## src/rtl/if_pkg.sv

```systemverilog
// Shared definitions for the instruction fetch unit: FSM encoding, reset PC
// default and the buffer entry layout.
package if_pkg;

    typedef enum logic [1:0] {
        IDLE = 2'd0,
        REQ  = 2'd1,
        WAIT = 2'd2
    } fetch_state_t;

    localparam logic [31:0] IF_RESET_PC  = 32'h0000_0000;
    localparam int          IF_BUF_DEPTH = 2;

    typedef struct packed {
        logic [31:0] pc;
        logic [31:0] instr;
    } if_entry_t;

    // A new request may be issued only while buffered plus in-flight entries fit.
    function automatic logic has_credit(input logic [1:0] count,
                                        input logic       outstanding,
                                        input int         depth);
        logic [2:0] used;
        used = {1'b0, count} + {2'b00, outstanding};
        return used < 3'(depth);
    endfunction

endpackage

```

## src/rtl/fetch_buffer.sv

```systemverilog
// Two-entry instruction FIFO between the memory response path and the core.
// Flush wins over push and pop in the same cycle.
module fetch_buffer
    import if_pkg::*;
(
    input  logic        clk,
    input  logic        rst_n,
    input  logic        push,
    input  if_entry_t   push_data,
    input  logic        pop,
    input  logic        flush,
    output logic [1:0]  count,
    output if_entry_t   head
);

    if_entry_t mem [2];
    logic      wr_ptr;
    logic      rd_ptr;

    always_ff @(posedge clk or negedge rst_n) begin
        if (!rst_n) begin
            mem[0] <= '0;
            mem[1] <= '0;
            wr_ptr <= 1'b0;
            rd_ptr <= 1'b0;
            count  <= 2'd0;
        end else if (flush) begin
            wr_ptr <= 1'b0;
            rd_ptr <= 1'b0;
            count  <= 2'd0;
        end else begin
            if (push) begin
                mem[wr_ptr] <= push_data;
                wr_ptr      <= ~wr_ptr;
            end
            if (pop) begin
                rd_ptr <= ~rd_ptr;
            end
            count <= count + 2'(push) - 2'(pop);
        end
    end

    assign head = mem[rd_ptr];

endmodule

```

## src/rtl/instruction_fetch.sv

```systemverilog
// Instruction fetch unit: single-outstanding memory requester feeding a
// two-entry buffer, with redirect flush and stale-response tracking.
module instruction_fetch
    import if_pkg::*;
#(
    parameter logic [31:0] RESET_PC  = IF_RESET_PC,
    parameter int          BUF_DEPTH = IF_BUF_DEPTH
) (
    input  logic        clk,
    input  logic        rst_n,
    output logic        imem_req,
    output logic [31:0] imem_addr,
    input  logic        imem_ready,
    input  logic        imem_rvalid,
    input  logic [31:0] imem_rdata,
    output logic        inst_valid,
    output logic [31:0] instruction,
    output logic [31:0] inst_pc,
    input  logic        inst_ready,
    input  logic        redirect,
    input  logic [31:0] redirect_pc
);

    fetch_state_t state;
    fetch_state_t state_next;
    logic [31:0]  pc;
    logic [31:0]  pc_next;
    logic [31:0]  resp_pc;
    logic         stale;
    logic [1:0]   count;
    logic [1:0]   count_next;
    logic         accept;
    logic         rsp_done;
    logic         push;
    logic         pop;
    if_entry_t    push_data;
    if_entry_t    head;

    assign accept     = (state == REQ) && imem_ready;
    assign rsp_done   = (state == WAIT) && imem_rvalid;
    assign push       = rsp_done && !stale && !redirect;
    assign inst_valid = (count != 2'd0) && !redirect;
    assign pop        = inst_valid && inst_ready;
    assign push_data  = '{pc: resp_pc, instr: imem_rdata};

    always_comb begin
        count_next = redirect ? 2'd0 : (count + 2'(push) - 2'(pop));
    end

    // A stale request keeps its address on the bus, but the PC already holds
    // the redirect target, so acceptance of it must not advance the PC.
    always_comb begin
        pc_next = pc;
        if (redirect) begin
            pc_next = redirect_pc;
        end else if (accept && !stale) begin
            pc_next = pc + 32'd1;
        end
    end

    always_comb begin
        state_next = state;
        case (state)
            IDLE: if (has_credit(count_next, 1'b0, BUF_DEPTH)) state_next = REQ;
            REQ:  if (imem_ready) state_next = WAIT;
            WAIT: if (imem_rvalid) begin
                state_next = has_credit(count_next, 1'b0, BUF_DEPTH) ? REQ : IDLE;
            end
            default: state_next = IDLE;
        endcase
    end

    always_ff @(posedge clk or negedge rst_n) begin
        if (!rst_n) begin
            state     <= IDLE;
            pc        <= RESET_PC;
            imem_req  <= 1'b0;
            imem_addr <= RESET_PC;
            resp_pc   <= 32'd0;
            stale     <= 1'b0;
        end else begin
            state    <= state_next;
            pc       <= pc_next;
            imem_req <= (state_next == REQ);
            if ((state_next == REQ) && (state != REQ)) begin
                imem_addr <= pc_next;
            end
            if (accept) begin
                resp_pc <= imem_addr;
            end
            if (rsp_done) begin
                stale <= 1'b0;
            end else if (redirect && ((state == WAIT) || (state == REQ))) begin
                stale <= 1'b1;
            end
        end
    end

    fetch_buffer u_buf (
        .clk       (clk),
        .rst_n     (rst_n),
        .push      (push),
        .push_data (push_data),
        .pop       (pop),
        .flush     (redirect),
        .count     (count),
        .head      (head)
    );

    assign instruction = head.instr;
    assign inst_pc     = head.pc;

endmodule

```

## config.mk

```make
export PLATFORM = asap7
export DESIGN_NAME = instruction_fetch
export DESIGN_NICKNAME = d
export VERILOG_FILES = /design/src/rtl/if_pkg.sv /design/src/rtl/fetch_buffer.sv /design/src/rtl/instruction_fetch.sv
export SDC_FILE = /design/constraint.sdc
export NUM_CORES = 1
export LEC_CHECK = 0
export BUFFER_PORTS_ARGS = -buffer_cell BUFx2_ASAP7_75t_R
export CAP_MARGIN = 20
export CORE_MARGIN = 1
export CORE_UTILIZATION = 53
export CORNER = TC
export DETAILED_ROUTE_END_ITERATION = 8
export PLACE_DENSITY = 0.78
export SYNTH_ARGS = -nofsm -noshare
export SYNTH_HDL_FRONTEND = slang
export SYNTH_HIERARCHICAL = 1
export SYNTH_MINIMUM_KEEP_SIZE = 0
export SYNTH_SLANG_ARGS = --single-unit
export TNS_END_PERCENT = 30
```

## constraint.sdc

```tcl
# times in ps, capacitances in fF
create_clock -name clk -period 360 [get_ports clk]
set_input_delay 108 -clock clk [delete_from_list [all_inputs] [get_ports clk]]
set_output_delay 108 -clock clk [all_outputs]
set_load 1 [all_outputs]
```

Word level (Yosys, flattened, before mapping)
Index checks and enable logic that the tools add are counted.
{"block": "word_totals", "ff_bits": 232, "in_bits": 70, "out_inout_bits": 98, "word_cells": 68}
{"block": "op_classes", "add_sub_neg": 3, "magnitude_cmp": 4, "n_eq_ne": 4, "n_mux": 20, "bitwise": 5, "n_reduce_logical": 19}
{"operator": "$mux 64", "count": 4}
{"operator": "$bwmux 128", "count": 1}
{"operator": "$demux 64 s1", "count": 1}
{"operator": "$mux 32", "count": 2}
{"operator": "$add 32x1->32 const B", "count": 1}
{"operator": "$logic_and 1x1->1", "count": 10}
{"operator": "$mux 2", "count": 4}
{"operator": "$reduce_bool 2->1", "count": 4}
{"operator": "$mux 1", "count": 7}
{"operator": "$pmux 2 s3", "count": 1}
{"operator": "$eq 2x1->1 const B", "count": 2}
{"operator": "$ge 2x2->1 const B", "count": 2}
{"operator": "$not 1->2", "count": 2}
{"operator": "$not 1->1", "count": 3}
{"operator": "$add 2x1->2", "count": 1}
{"operator": "$eq 2x2->1 const B", "count": 1}
{"operator": "$logic_not 1->1", "count": 2}
{"operator": "$logic_not 2->1", "count": 1}
{"operator": "$lt 2x1->1 const B", "count": 1}
{"operator": "$lt 2x2->1 const B", "count": 1}
{"operator": "$ne 2x1->1 const B", "count": 1}
{"operator": "$reduce_and 2->1", "count": 1}
{"operator": "$sub 2x1->2", "count": 1}
{"operator": "$logic_or 1x1->1", "count": 1}

Longest topological paths before layout
Gate-level depths: netlist of the first run.
{"block": "depth", "depth_word": 13, "depth_mapped": 10, "ltp_nobuf": 7}

Modules after synthesis
Netlist of the first run, hierarchy kept.
{"mod": "fetch_buffer", "n_inst": 1, "cells_per_inst": 646, "area_per_inst_um2": 94.785, "seq_area_each_um2": 50.039}
{"mod": "instruction_fetch", "n_inst": 1, "cells_per_inst": 528, "area_per_inst_um2": 75.729, "seq_area_each_um2": 37.529}

Worst setup path before layout of the first run
OpenSTA, ideal clock, no wires.
{"block": "synth_timing", "path_type": "input-to-reg", "start": "input redirect", "end": "register imem_addr[10]", "setup_time_ps": 18.8, "arrival_ps": 360.7, "required_ps": 341.2, "path_slack_ps": -19.5, "cell_stages": 8, "path_buffers": 2, "cell_sequence": "BUFx2 -> INVx2 -> AND5x1 -> OAI21x1 -> AO221x1 -> NAND2x1 -> BUFx2 -> OA21x2"}
{"block": "synth_between", "elab_chain_cells": 11, "word_cells_on_any_way": 15, "classes_between": "add/sub (2); order compare (1); eq/ne (1); mux (6); reduce/logical (5)"}
{"element": "start, declared", "line": "instruction_fetch.sv:20", "text": "input logic redirect,"}
{"element": "$logic_not 1->1 *", "line": "instruction_fetch.sv:41", "text": "assign push = rsp_done && !stale && !redirect;"}
{"element": "$logic_and 1x1->1 *", "line": "instruction_fetch.sv:41"}
{"element": "net push", "line": "instruction_fetch.sv:34", "text": "logic push;"}
{"element": "$add 2x1->2 *", "line": "instruction_fetch.sv:47", "text": "count_next = redirect ? 2'd0 : (count + 2'(push) - 2'(pop));"}
{"element": "$sub 2x1->2 *", "line": "instruction_fetch.sv:47"}
{"element": "$mux 2 *", "line": "instruction_fetch.sv:47"}
{"element": "$lt 2x2->1 *", "line": "if_pkg.sv:25", "text": "return used < 3'(depth);"}
{"element": "$mux 1", "line": "instruction_fetch.sv:67", "text": "state_next = has_credit(count_next, 1'b0, BUF_DEPTH) ? REQ : IDLE;"}
{"element": "$mux 2", "line": "instruction_fetch.sv:66", "text": "WAIT: if (imem_rvalid) begin"}
{"element": "$pmux 2 s3 *", "line": "instruction_fetch.sv:63", "text": "case (state)"}
{"element": "$eq 2x1->1 *", "line": "instruction_fetch.sv:85", "text": "if ((state_next == REQ) && (state != REQ)) begin"}
{"element": "$logic_and 1x1->1 *", "line": "instruction_fetch.sv:85"}
{"element": "end signal, assigned", "line": "instruction_fetch.sv:86", "text": "imem_addr <= pc_next;"}
{"element": "end, declared", "line": "instruction_fetch.sv:12", "text": "output logic [31:0] imem_addr,"}
Mark *: on every way through the listed nets, which the timed path passes. The rest lies on a longest branch.
A chain may end at the register's enable or synchronous reset.

Final worst setup path of the first run
{"block": "layout_timing", "start": "register u_buf.rd_ptr", "end": "output inst_pc[12]"}
{"block": "layout_between", "elab_chain_cells": 4}
{"element": "start, declared", "line": "fetch_buffer.sv:18", "text": "logic rd_ptr;"}
{"element": "start signal, assigned", "line": "fetch_buffer.sv:37", "text": "rd_ptr <= ~rd_ptr;"}
{"element": "$not 1->2 (implied by the code)", "line": "fetch_buffer.sv:43", "text": "assign head = mem[rd_ptr];"}
{"element": "$mux 64 (implied by the code) (3 in series)", "line": "fetch_buffer.sv:43"}
{"element": "end, declared", "line": "instruction_fetch.sv:18", "text": "output logic [31:0] inst_pc,"}
Every way passes these cells. The select of a mux whose other input is x is not followed.

==> results of run 1 <==
==> stage by stage <==
| step | utilization [%] | setup slack [ps] | setup TNS [ps] | instance area [sq um] | total power [mW] |
|---|---|---|---|---|---|
| floorplan | - | -4.572 | -23.88 | 180.7 | 1.802 |
| global placement | 61.42 | -1.149 | -1.149 | 195.6 | 2.053 |
| detailed placement | 61.42 | -2.311 | -4.940 | 195.6 | 2.070 |
| CTS | 65.34 | -38.90 | -2256 | 208.1 | 2.783 |
| global route | 65.41 | -54.52 | -3082 | 208.3 | 2.872 |
| finish | 65.41 | -48.76 | -2519 | 208.3 | 2.779 |
==> layout by cell type (no fill, tap or decap), types with 2 or more instances in the layout <==
| master | Yosys | layout |
|---|---|---|
| BUFx24 | 0 | 2 |
| BUFx10 | 0 | 5 |
| BUFx16f | 0 | 4 |
| OA211x2 | 3 | 3 |
| OR2x2 | 10 | 10 |
| OR3x1 | 52 | 52 |
| BUFx3 | 13 | 63 |
| BUFx12f | 1 | 2 |
| AOI21x1 | 6 | 6 |
| XOR2x2 | 11 | 11 |
| BUFx2 | 44 | 139 |
| OA21x2 | 129 | 129 |
| AND2x2 | 88 | 88 |
| BUFx6f | 13 | 22 |
| BUFx8 | 0 | 33 |
| NAND2x2 | 1 | 33 |
| OAI21x1 | 9 | 9 |
| XNOR2x2 | 15 | 15 |
| AO21x2 | 62 | 62 |
| DFFASRHQNx1 | 231 | 231 |
| AO21x1 | 125 | 125 |
| INVx3 | 1 | 2 |
| NAND2x1 | 75 | 43 |
| INVx4 | 0 | 2 |
| AOI22x1 | 4 | 4 |
| AND5x1 | 4 | 3 |
| INVx1 | 144 | 141 |
| AND4x1 | 4 | 4 |
| BUFx4 | 0 | 3 |
| OR4x1 | 21 | 21 |
| TIEHIx1 | 2 | 231 |
| OR5x1 | 8 | 7 |
| NOR2x1 | 76 | 76 |
| INVx2 | 1 | 3 |
| AND3x1 | 12 | 12 |
==> power by group <==
part           internal, mW  switching, mW
registers             0.927          0.129
clock network         0.395          0.268
logic                 0.582          0.479
total                  1.90          0.875
==> routing by layer <==
metal  wire length [um]  up-vias
M7                    0        -
M6                    0        0
M5                  116        0
M4                  428      113
M3                 1716      805
M2                 1289     6632
M1                    -     4406
==> flip-flops by register name, summed over array words and instances, names as in the netlist <==
register and count:
u_buf/mem 128, imem_addr 32, pc 32, resp_pc 32, state 2, u_buf/count 2, stale 1, u_buf/rd_ptr 1
u_buf/wr_ptr 1
==> kinds of logic (layout without fill, tap and decap cells) <==
kind of cell | after synthesis | in the layout | synth area share, %
AOI/OAI and AO/OA | 340 | 340 | 19.58
xor gates and xnor gates | 26 | 26 | 2.445
buffers and inverters | 221 | 421 | 7.858
DFF | 231 | 231 | 51.36
other | 2 | 231 | 0.05130
and+or+nand+nor | 354 | 354 | 18.71
==> timing repair <==
| item | in CTS | in global routing |
|---|---|---|
| endpoints found under the setup margin | 66 | 67 |
| setup buffers | 2 | 0 |
| resized for setup | 79 | 4 |
| hold buffers | 0 | 1 |
| endpoints found under the hold margin | 0 | 1 |
| pin swaps | 32 | 4 |
| cloned | 7 | 0 |
==> path summary, 6_finish.rpt <==
path / from / to / depth (start not counted)
max: u_buf/rd_ptr / inst_pc[12] / 4
min in group clk: imem_rdata[4] / u_buf/mem[68] / 2
max reg2reg: pc[10] / imem_addr[22] / 6
min reg2reg: imem_addr[31] / imem_addr[31] / 1
min: rst_n / u_buf/mem[5] / 2
max in group asynchronous: rst_n / resp_pc[0] / 3
==> worst reg2reg max path, delay by kind of cell, from the launching register on <==
family           cells  stage delay (ps)
AO/OA/AOI/OAI        2               44
XOR/XNOR             1               35
flip-flops           1               83
AND/OR/NAND/NOR      3              167
==> cell type report <==
type / count / area share (%)
clock buffers: 49 / 3.625
clock inverters: 2 / 0.07698
inverters: 146 / 3.121
multi-input cells: 720 / 34.33
flip-flops and latches: 231 / 42.03
well taps: 132 / 1.848
tie cells: 231 / 4.850
repair buffers: 224 / 10.12
==> synthesized netlist by cell type <==
master	instances	area share, %
AO21x1	125	6.4
AND3x2	1	0.060
BUFx3	13	0.67
NAND2x2	1	0.086
XNOR2x2	15	1.4
OA21x2	129	7.7
AND3x1	12	0.62
NOR2x1	76	3.9
DFFASRHQNx1	231	51
BUFx12f	1	0.15
NAND2x1	75	3.8
OR2x2	10	0.51
TIEHIx1	2	0.051
INVx2	1	0.034
NOR3x1	1	0.094
OR4x1	21	1.3
AND2x2	88	4.5
OR3x1	52	2.7
BUFx4f	4	0.27
AND5x1	4	0.27
AO21x2	62	3.7
INVx1	144	3.7
AO22x1	1	0.077
OR5x1	8	0.55
AO221x1	1	0.086
OA211x2	3	0.21
BUFx2	44	1.9
BUFx6f	13	1.1
AOI21x1	6	0.41
NAND3x1	1	0.094
XOR2x2	11	1.0
OAI21x1	9	0.62
AOI22x1	4	0.34
INVx3	1	0.043
AND4x1	4	0.24
==> metrics.txt, run 1 <==
H-tree lvl count=1; ANT cells=0; Final Routed Wirelength=3551 um; Core ar.=318.5 sq um; largest net degree at the start of global routing=76; Setup Viol. Count Final=65; Period minus WS final=408.8 ps; M2 Usage GRT=26.62%; slowest cell on the critical path=DFFASRHQNx1; worst vdd ir=0.003766 V; worst path required time=252 ps; CTS max path bufs=3; Fmax=2.446 GHz; Crit Path Category=register to output port; CTS tree=built; register area share after synthesis=51.36%; Sink Count=231; fin cells=1,735; CTS buffer count=28; synth unique cells=35; Cell Chain, Critical Path=BUFx3 -> BUFx16f -> OA21x2 -> BUFx3; P&R area growth vs syn=22.18%; 1st-pass router iterations=4; CTS Root Cell=BUFx4; post-route ant nets=0; Die Area=397.4 sq um; worst skew pair latency=99 ps; MaxCap Viol Count=0; Total Routing Usage GR=10.77%; slowest stage delay, CP=66 ps; P_leak=171.3 nW; Hold Path Class=input port to asynchronous set/reset pin; Synth Instances=1,174; Critical Path End Type=output port; delay-heaviest family, CP=buffers and inverters; placer congestion estimate=0.5689; I/O Buffers=167; CP startpoint kind=register; failing checks=setup timing; initial core utilization=53.53%; PD cells=13,340 mW/mm^2; layout cell share with drive strength beyond 1=39.55%; final net count=1,652; remaining global-route overflow=0; dpl hpwl=2412 um; vias in the first global route=10,970; maximum fanout along the worst path=64; RSZ-0062 raised after global routing=yes; Worst EP arrival=301 ps; Die Wd=19.94 um; vias per cell=6.891; Iter 0 DRT Violations=314; FP Rows=66; synthesized flop and latch total=231; Clock transition at path regs=15 ps; M3 Resource Use GR=21.73%; GRT busiest layer=M2; M4 Resource Use GR=2.286%; Slew Limit Fails=0; Syn Area/Cell=0.1452 sq um; status=finished with violations; synth warn=33; Mapped Area=170.5 sq um; die height=19.94 um; most frequent CP cell=BUFx3; Final Hold Fails=0; worst relative slew slack=38.77%; WP buf/inv=3; drt wl/cell=2.047 um; Multi-input gate area=71.51 sq um; Placed Cells=1,674; setup slack, reg-to-reg=9 ps; io pins=168; Vias=11,960; Slew @ Worst Pin=196.0 ps; Final Skew=7.543 ps; sequential cell area=87.57 sq um; period utilization=113.5%; PnR worst setup slack=-48.76 ps; DRC errors left=0; global-route wire length before repair=5587 um; Fillers=1,659; Fin Hold WS=20.29 ps
Note: power is estimated with default switching activity, not from simulation.
==> inputs of run 2 (changes only) <==
--- a/config.mk
+++ b/config.mk
@@ -8,10 +8,10 @@
 export BUFFER_PORTS_ARGS = -buffer_cell BUFx2_ASAP7_75t_R
 export CAP_MARGIN = 20
 export CORE_MARGIN = 1
-export CORE_UTILIZATION = 53
+export CORE_UTILIZATION = 60
 export CORNER = TC
 export DETAILED_ROUTE_END_ITERATION = 8
-export PLACE_DENSITY = 0.78
+export PLACE_DENSITY = 0.84
 export SYNTH_ARGS = -nofsm -noshare
 export SYNTH_HDL_FRONTEND = slang
 export SYNTH_HIERARCHICAL = 1
==> constraint.sdc (replaced) <==
# times in ps, capacitances in fF
create_clock -name clk -period 510 [get_ports clk]
set_input_delay 153 -clock clk [delete_from_list [all_inputs] [get_ports clk]]
set_output_delay 153 -clock clk [all_outputs]
set_load 1 [all_outputs]
==> metrics.txt, run 2 (synthesis gave the netlist of run 1 again) <==
die height=18.86 um; M2 wire length=1181 um; P&R area growth vs syn=15.96%; Die Area=355.6 sq um; most frequent cells in the layout=DFFASRHQNx1, TIEHIx1, BUFx2, INVx1, OA21x2; worst path required time=357 ps; setup bufs post-CTS=0; CTS Hold Bufs=0; largest reg by FF count=u_buf/mem; Top Metal Used=M5; placed cell area=191.2 sq um; drt wl/cell=1.949 um; status=complete, no violations; io pins=168; Fin Hold WS=49.54 ps; 1st-pass router iterations=4; Final Core Density=70.34%; CTS max path bufs=3; worst relative slew slack=0.7668%; maximum fanout along the worst path=43; fin cells=1,680; period utilization=93.24%; Slew @ Worst Pin=317.5 ps; vias per cell=6.952; Largest register FFs=128; Period minus WS final=475.5 ps; Iter 0 DRT Violations=373; Sink Count=231; CTS Root Cell=BUFx4; final net count=1,609; M3 routed WL=1591 um; Slew Limit Fails=0; RSZ-0062 raised after global routing=no; Final Skew=6.992 ps; Clock transition at path regs=16 ps; layout cell share with drive strength beyond 1=35.35%; worst skew pair latency=97 ps; Core ar.=281.1 sq um; ANT cells=0; PD cells=9355 mW/mm^2; Vias=11,680; Hold Path Class=input port to asynchronous set/reset pin; FP Rows=62; Fmax=2.103 GHz; dpl hpwl=2236 um; Critical Path End Type=output port; CTS tree=built; wire length on M4=412 um; MaxCap Viol Count=0; Final Routed Wirelength=3275 um; DRC errors left=0; final instance area=197.7 sq um; Final Hold Fails=0; Worst EP arrival=323 ps; Sum Neg Setup Slack=0 ps; Crit Path Category=register to output port; CP startpoint kind=register; I/O Buffers=167; H-tree lvl count=1; post-CTS resize count=0; post-route ant nets=0; Die Wd=18.86 um; largest net degree at the start of global routing=108; vias in the first global route=10,490; worst vdd ir=0.003800 V; Setup Viol. Count Final=0; Total Routing Usage GR=10.99%; Placed Cells=1,634; initial core utilization=60.65%; global-route wire length before repair=5257 um; placer congestion estimate=0.5404; CTS buffer count=27; P_leak=148.2 nW; remaining global-route overflow=0
## run 2: changes by cell type in the layout (fill, tap and decap cells not counted), moves of 4 or more
cell,previous run,this run
NAND2x1,43,75
BUFx2,139,177
NAND2x2,33,1
BUFx3,63,9
BUFx6f,22,5
BUFx16f,4,0
## run 2: final cells by class
type / count / area, sq um
Sequential cell: 231 / 87.57
Fill cell: 1489 / 83.40
Multi-Input combinational cell: 720 / 69.46
Timing Repair Buffer: 182 / 14.03
Tie cell: 231 / 10.10
Inverter: 146 / 6.430
Clock buffer: 44 / 6.357
Tap cell: 124 / 3.616
Clock inverter: 2 / 0.1750
## run 2: worst paths after layout
| kind | cells past startpoint | start | slack (ps) | endpoint |
|---|---|---|---|---|
| setup / recovery | 4 | u_buf/rd_ptr | 34 | instruction[31] |
| hold / removal | 1 | rst_n | 50 | u_buf/mem[5] |
| setup reg to reg | 5 | state[0] | 89 | u_buf/mem[94] |
| hold reg to reg | 1 | imem_addr[27] | 58 | imem_addr[27] |
| max in group asynchronous | 2 | rst_n | 298 | resp_pc[28] |
| min in group clk | 1 | imem_addr[27] | 58 | imem_addr[27] |
## run 2: metrics by stage
stage / worst slack [ps] / total power, mW
global placement: 58.85 / 1.433
floorplan: 73.81 / 1.270
CTS: 41.16 / 1.853
finish: 34.50 / 1.850
detailed placement: 59.10 / 1.445
global route: 18.76 / 1.911
## run 2: metal layers
metal  track usage, %  up-vias
M4              2.714      119
M3              21.91      855
M5              2.177        0
M2              27.38     6390
M6                  0        0
M7                  0        -
M1                  -     4316
## run 2: where the power goes
part	internal (mW)	switching, mW
registers	0.655	0.0874
logic	0.370	0.324
clock network	0.230	0.184
## run 2: critical path: stages (launching register included)
cell,delay [ps]
DFFASRHQNx1,65
BUFx3,56
NAND2x1,34
OA21x2,27
BUFx2,20
==> inputs of run 3 (changes only) <==
--- a/config.mk
+++ b/config.mk
@@ -5,13 +5,17 @@
 export SDC_FILE = /design/constraint.sdc
 export NUM_CORES = 1
 export LEC_CHECK = 0
+export ABC_AREA = 1
 export BUFFER_PORTS_ARGS = -buffer_cell BUFx2_ASAP7_75t_R
 export CAP_MARGIN = 20
+export CELL_PAD_IN_SITES_DETAIL_PLACEMENT = 1
+export CELL_PAD_IN_SITES_GLOBAL_PLACEMENT = 2
 export CORE_MARGIN = 1
-export CORE_UTILIZATION = 60
+export CORE_UTILIZATION = 43
 export CORNER = TC
 export DETAILED_ROUTE_END_ITERATION = 8
-export PLACE_DENSITY = 0.84
+export MAX_ROUTING_LAYER = M5
+export PLACE_DENSITY_LB_ADDON = 0.1
 export SYNTH_ARGS = -nofsm -noshare
 export SYNTH_HDL_FRONTEND = slang
 export SYNTH_HIERARCHICAL = 1
==> metrics.txt, run 3 <==
Final Routed Wirelength=3861 um; P_leak=157.6 nW; vias per cell=6.380; Fin Hold WS=53.95 ps; Total Routing Usage GR=11.98%; worst relative slew slack=30.72%; Synth Instances=1,250; dpl hpwl=2868 um; slowest stage delay, CP=72 ps; Setup Slack @ Placement=72.61 ps; Vias=11,570; global-route wire length before repair=6075 um; post-synthesis xor/xnor area fraction=1.140%; CTS Hold Bufs=0; register area share after synthesis=47.89%; worst path required time=357 ps; die height=22.62 um; main combinational cell family by area after synthesis=simple AND/OR/NAND/NOR gates; FP Rows=76; largest reg by FF count=u_buf/mem; remaining global-route overflow=0; post-synthesis async set-or-reset flop share=100.0%; post-synthesis simple-gate area fraction=23.90%; initial core utilization=43.31%; P&R area growth vs syn=16.29%; placer congestion estimate=0.5859; placed cell area=204.7 sq um; Primary FF master, synth=DFFASRHQNx1; Compound-Gate Fraction of Synth Area=19.02%; synthesized flop and latch total=231; maximum fanout along the worst path=65; Crit Path Category=register to output port; setup slack, reg-to-reg=141 ps; CTS tree=built; adder-cell share of the synthesized area=0%; Core ar.=422.2 sq um; Iter 0 DRT Violations=156; final instance area=212.6 sq um; Sink Count=231; Hold Path Class=input port to asynchronous set/reset pin; most frequent cells in the layout=NOR2x1, DFFASRHQNx1, TIEHIx1, BUFx2, INVx1; DRC errors left=0; post-synth top area share=47.89%; final net count=1,712; io pins=168; synth unique cells=35; PnR worst setup slack=27.37 ps; Syn Area/Cell=0.1463 sq um; CTS Root Cell=BUFx4; Period minus WS final=482.6 ps; Worst R2R Path Depth=7; list of most frequent post-synthesis cells=NOR2x1, DFFASRHQNx1, INVx1; post-route ant nets=0; Cell Chain, Critical Path=BUFx4 -> AND2x2 -> AOI21x1 -> BUFx2; delay-heaviest family, CP=buffers and inverters; slowest cell on the critical path=BUFx4; Critical Path End Type=output port; H-tree lvl count=1; CP startpoint kind=register; largest net degree at the start of global routing=86; Die Wd=22.62 um; status=complete, no violations; most common cell after layout, fill and taps aside=NOR2x1; 1st-pass router iterations=4; RSZ-0062 raised after global routing=no; MaxCap Viol Count=0; PD cells=8307 mW/mm^2; CTS max path bufs=3; most common cell in the netlist=NOR2x1; synth warn=33; Sum Neg Setup Slack=0 ps; WP buf/inv=2; r2r endpoint=u_buf/mem[72]; Largest register FFs=128; Fmax=2.072 GHz; period utilization=94.63%; Final Core Density=50.37%; Final Skew=6.918 ps; Slew @ Worst Pin=221.7 ps; leading area contributor after synthesis=DFFASRHQNx1; Setup Viol. Count Final=0; drt wl/cell=2.128 um; Die Area=511.7 sq um; Worst EP arrival=330 ps; layout cell share with drive strength beyond 1=29.96%; ANT cells=0; Placed Cells=1,763; Slew Limit Fails=0; vias in the first global route=11,260; CTS buffer count=29; I/O Buffers=167; fin cells=1,814; Mapped Area=182.9 sq um; Clock transition at path regs=16 ps; total chip power=1.766 mW; worst vdd ir=0.002540 V; Crit Reg-Reg Startpoint=state[0]; Area contributors post-synth=DFFASRHQNx1, NOR2x1, AOI21x1, AO21x2, AND2x2; worst skew pair latency=100 ps; Final Hold Fails=0
-- run 3: changes by cell type after synthesis, moves of 12 or more --
cell     previous run  this run
NAND2x1            75        92
BUFx12f             1        14
OAI21x1             9        45
OR3x1              52         5
BUFx2              44        29
AO21x2             62       106
NAND2x2             1        13
AOI21x1             6        97
AO21x1            125        63
NOR2x1             76       236
OA21x2            129         7
OR4x1              21         2
-- run 3: how the worst max path moves through the flow --
stage | start | slack, ps | depth (start not counted) | end
final | u_buf/rd_ptr | 27 | 4 | inst_pc[7]
after global routing | u_buf/rd_ptr | 5 | 4 | instruction[3]
after CTS | u_buf/rd_ptr | 12 | 4 | inst_pc[6]
after detailed placement | redirect | 73 | 8 | u_buf/mem[117]
after global placement | redirect | 77 | 8 | u_buf/mem[100]
after floorplan | redirect | 109 | 4 | inst_valid
-- run 3: logic make-up (layout without fill, tap and decap cells) --
group,after synthesis,after routing
and+or+nand+nor,474,474
AOI/OAI and AO/OA,326,326
DFF,231,231
buffers and inverters,204,387
xor gates and xnor gates,13,13
other,2,231
-- run 3: final cells by class --
| class | count | area, sq um |
|---|---|---|
| clock buffer | 50 | 7.873 |
| inverter | 139 | 6.255 |
| clock inverter | 1 | 0.08748 |
| timing repair buffer | 197 | 15.76 |
| tie | 231 | 10.10 |
| sequential | 231 | 87.57 |
| fill | 2905 | 209.5 |
| tap | 152 | 4.432 |
| multi-input combinational | 813 | 80.57 |
-- run 3: timing repair --
action / CTS / global route
setup buffers: 0 / 0
endpoints found under the setup margin: 0 / 26
resized for setup: 0 / 1
-- run 3: worst register-to-register path: stages, from the launching register on --
cell	delay, ps
DFFASRHQNx1	85
AND3x4	49
NAND2x2	24
INVx1	35
AND3x4	69
BUFx3	52
NOR2x1	16
AO21x2	18
-- run 3: power breakdown --
group	internal, mW	total (mW)	switching [mW]
Combinational	0.250	0.574	0.324
Clock	0.290	0.479	0.189
Sequential	0.635	0.713	0.0776
Total	1.18	1.77	0.591
-- run 3: routing by layer --
| metal | track usage [%] | routed length [um] |
|---|---|---|
| M2 | 22.63 | 1663 |
| M3 | 18.67 | 1884 |
| M4 | 1.820 | 208 |
| M5 | 1.851 | 105 |
| M6 | - | 0 |
| M7 | - | 0 |
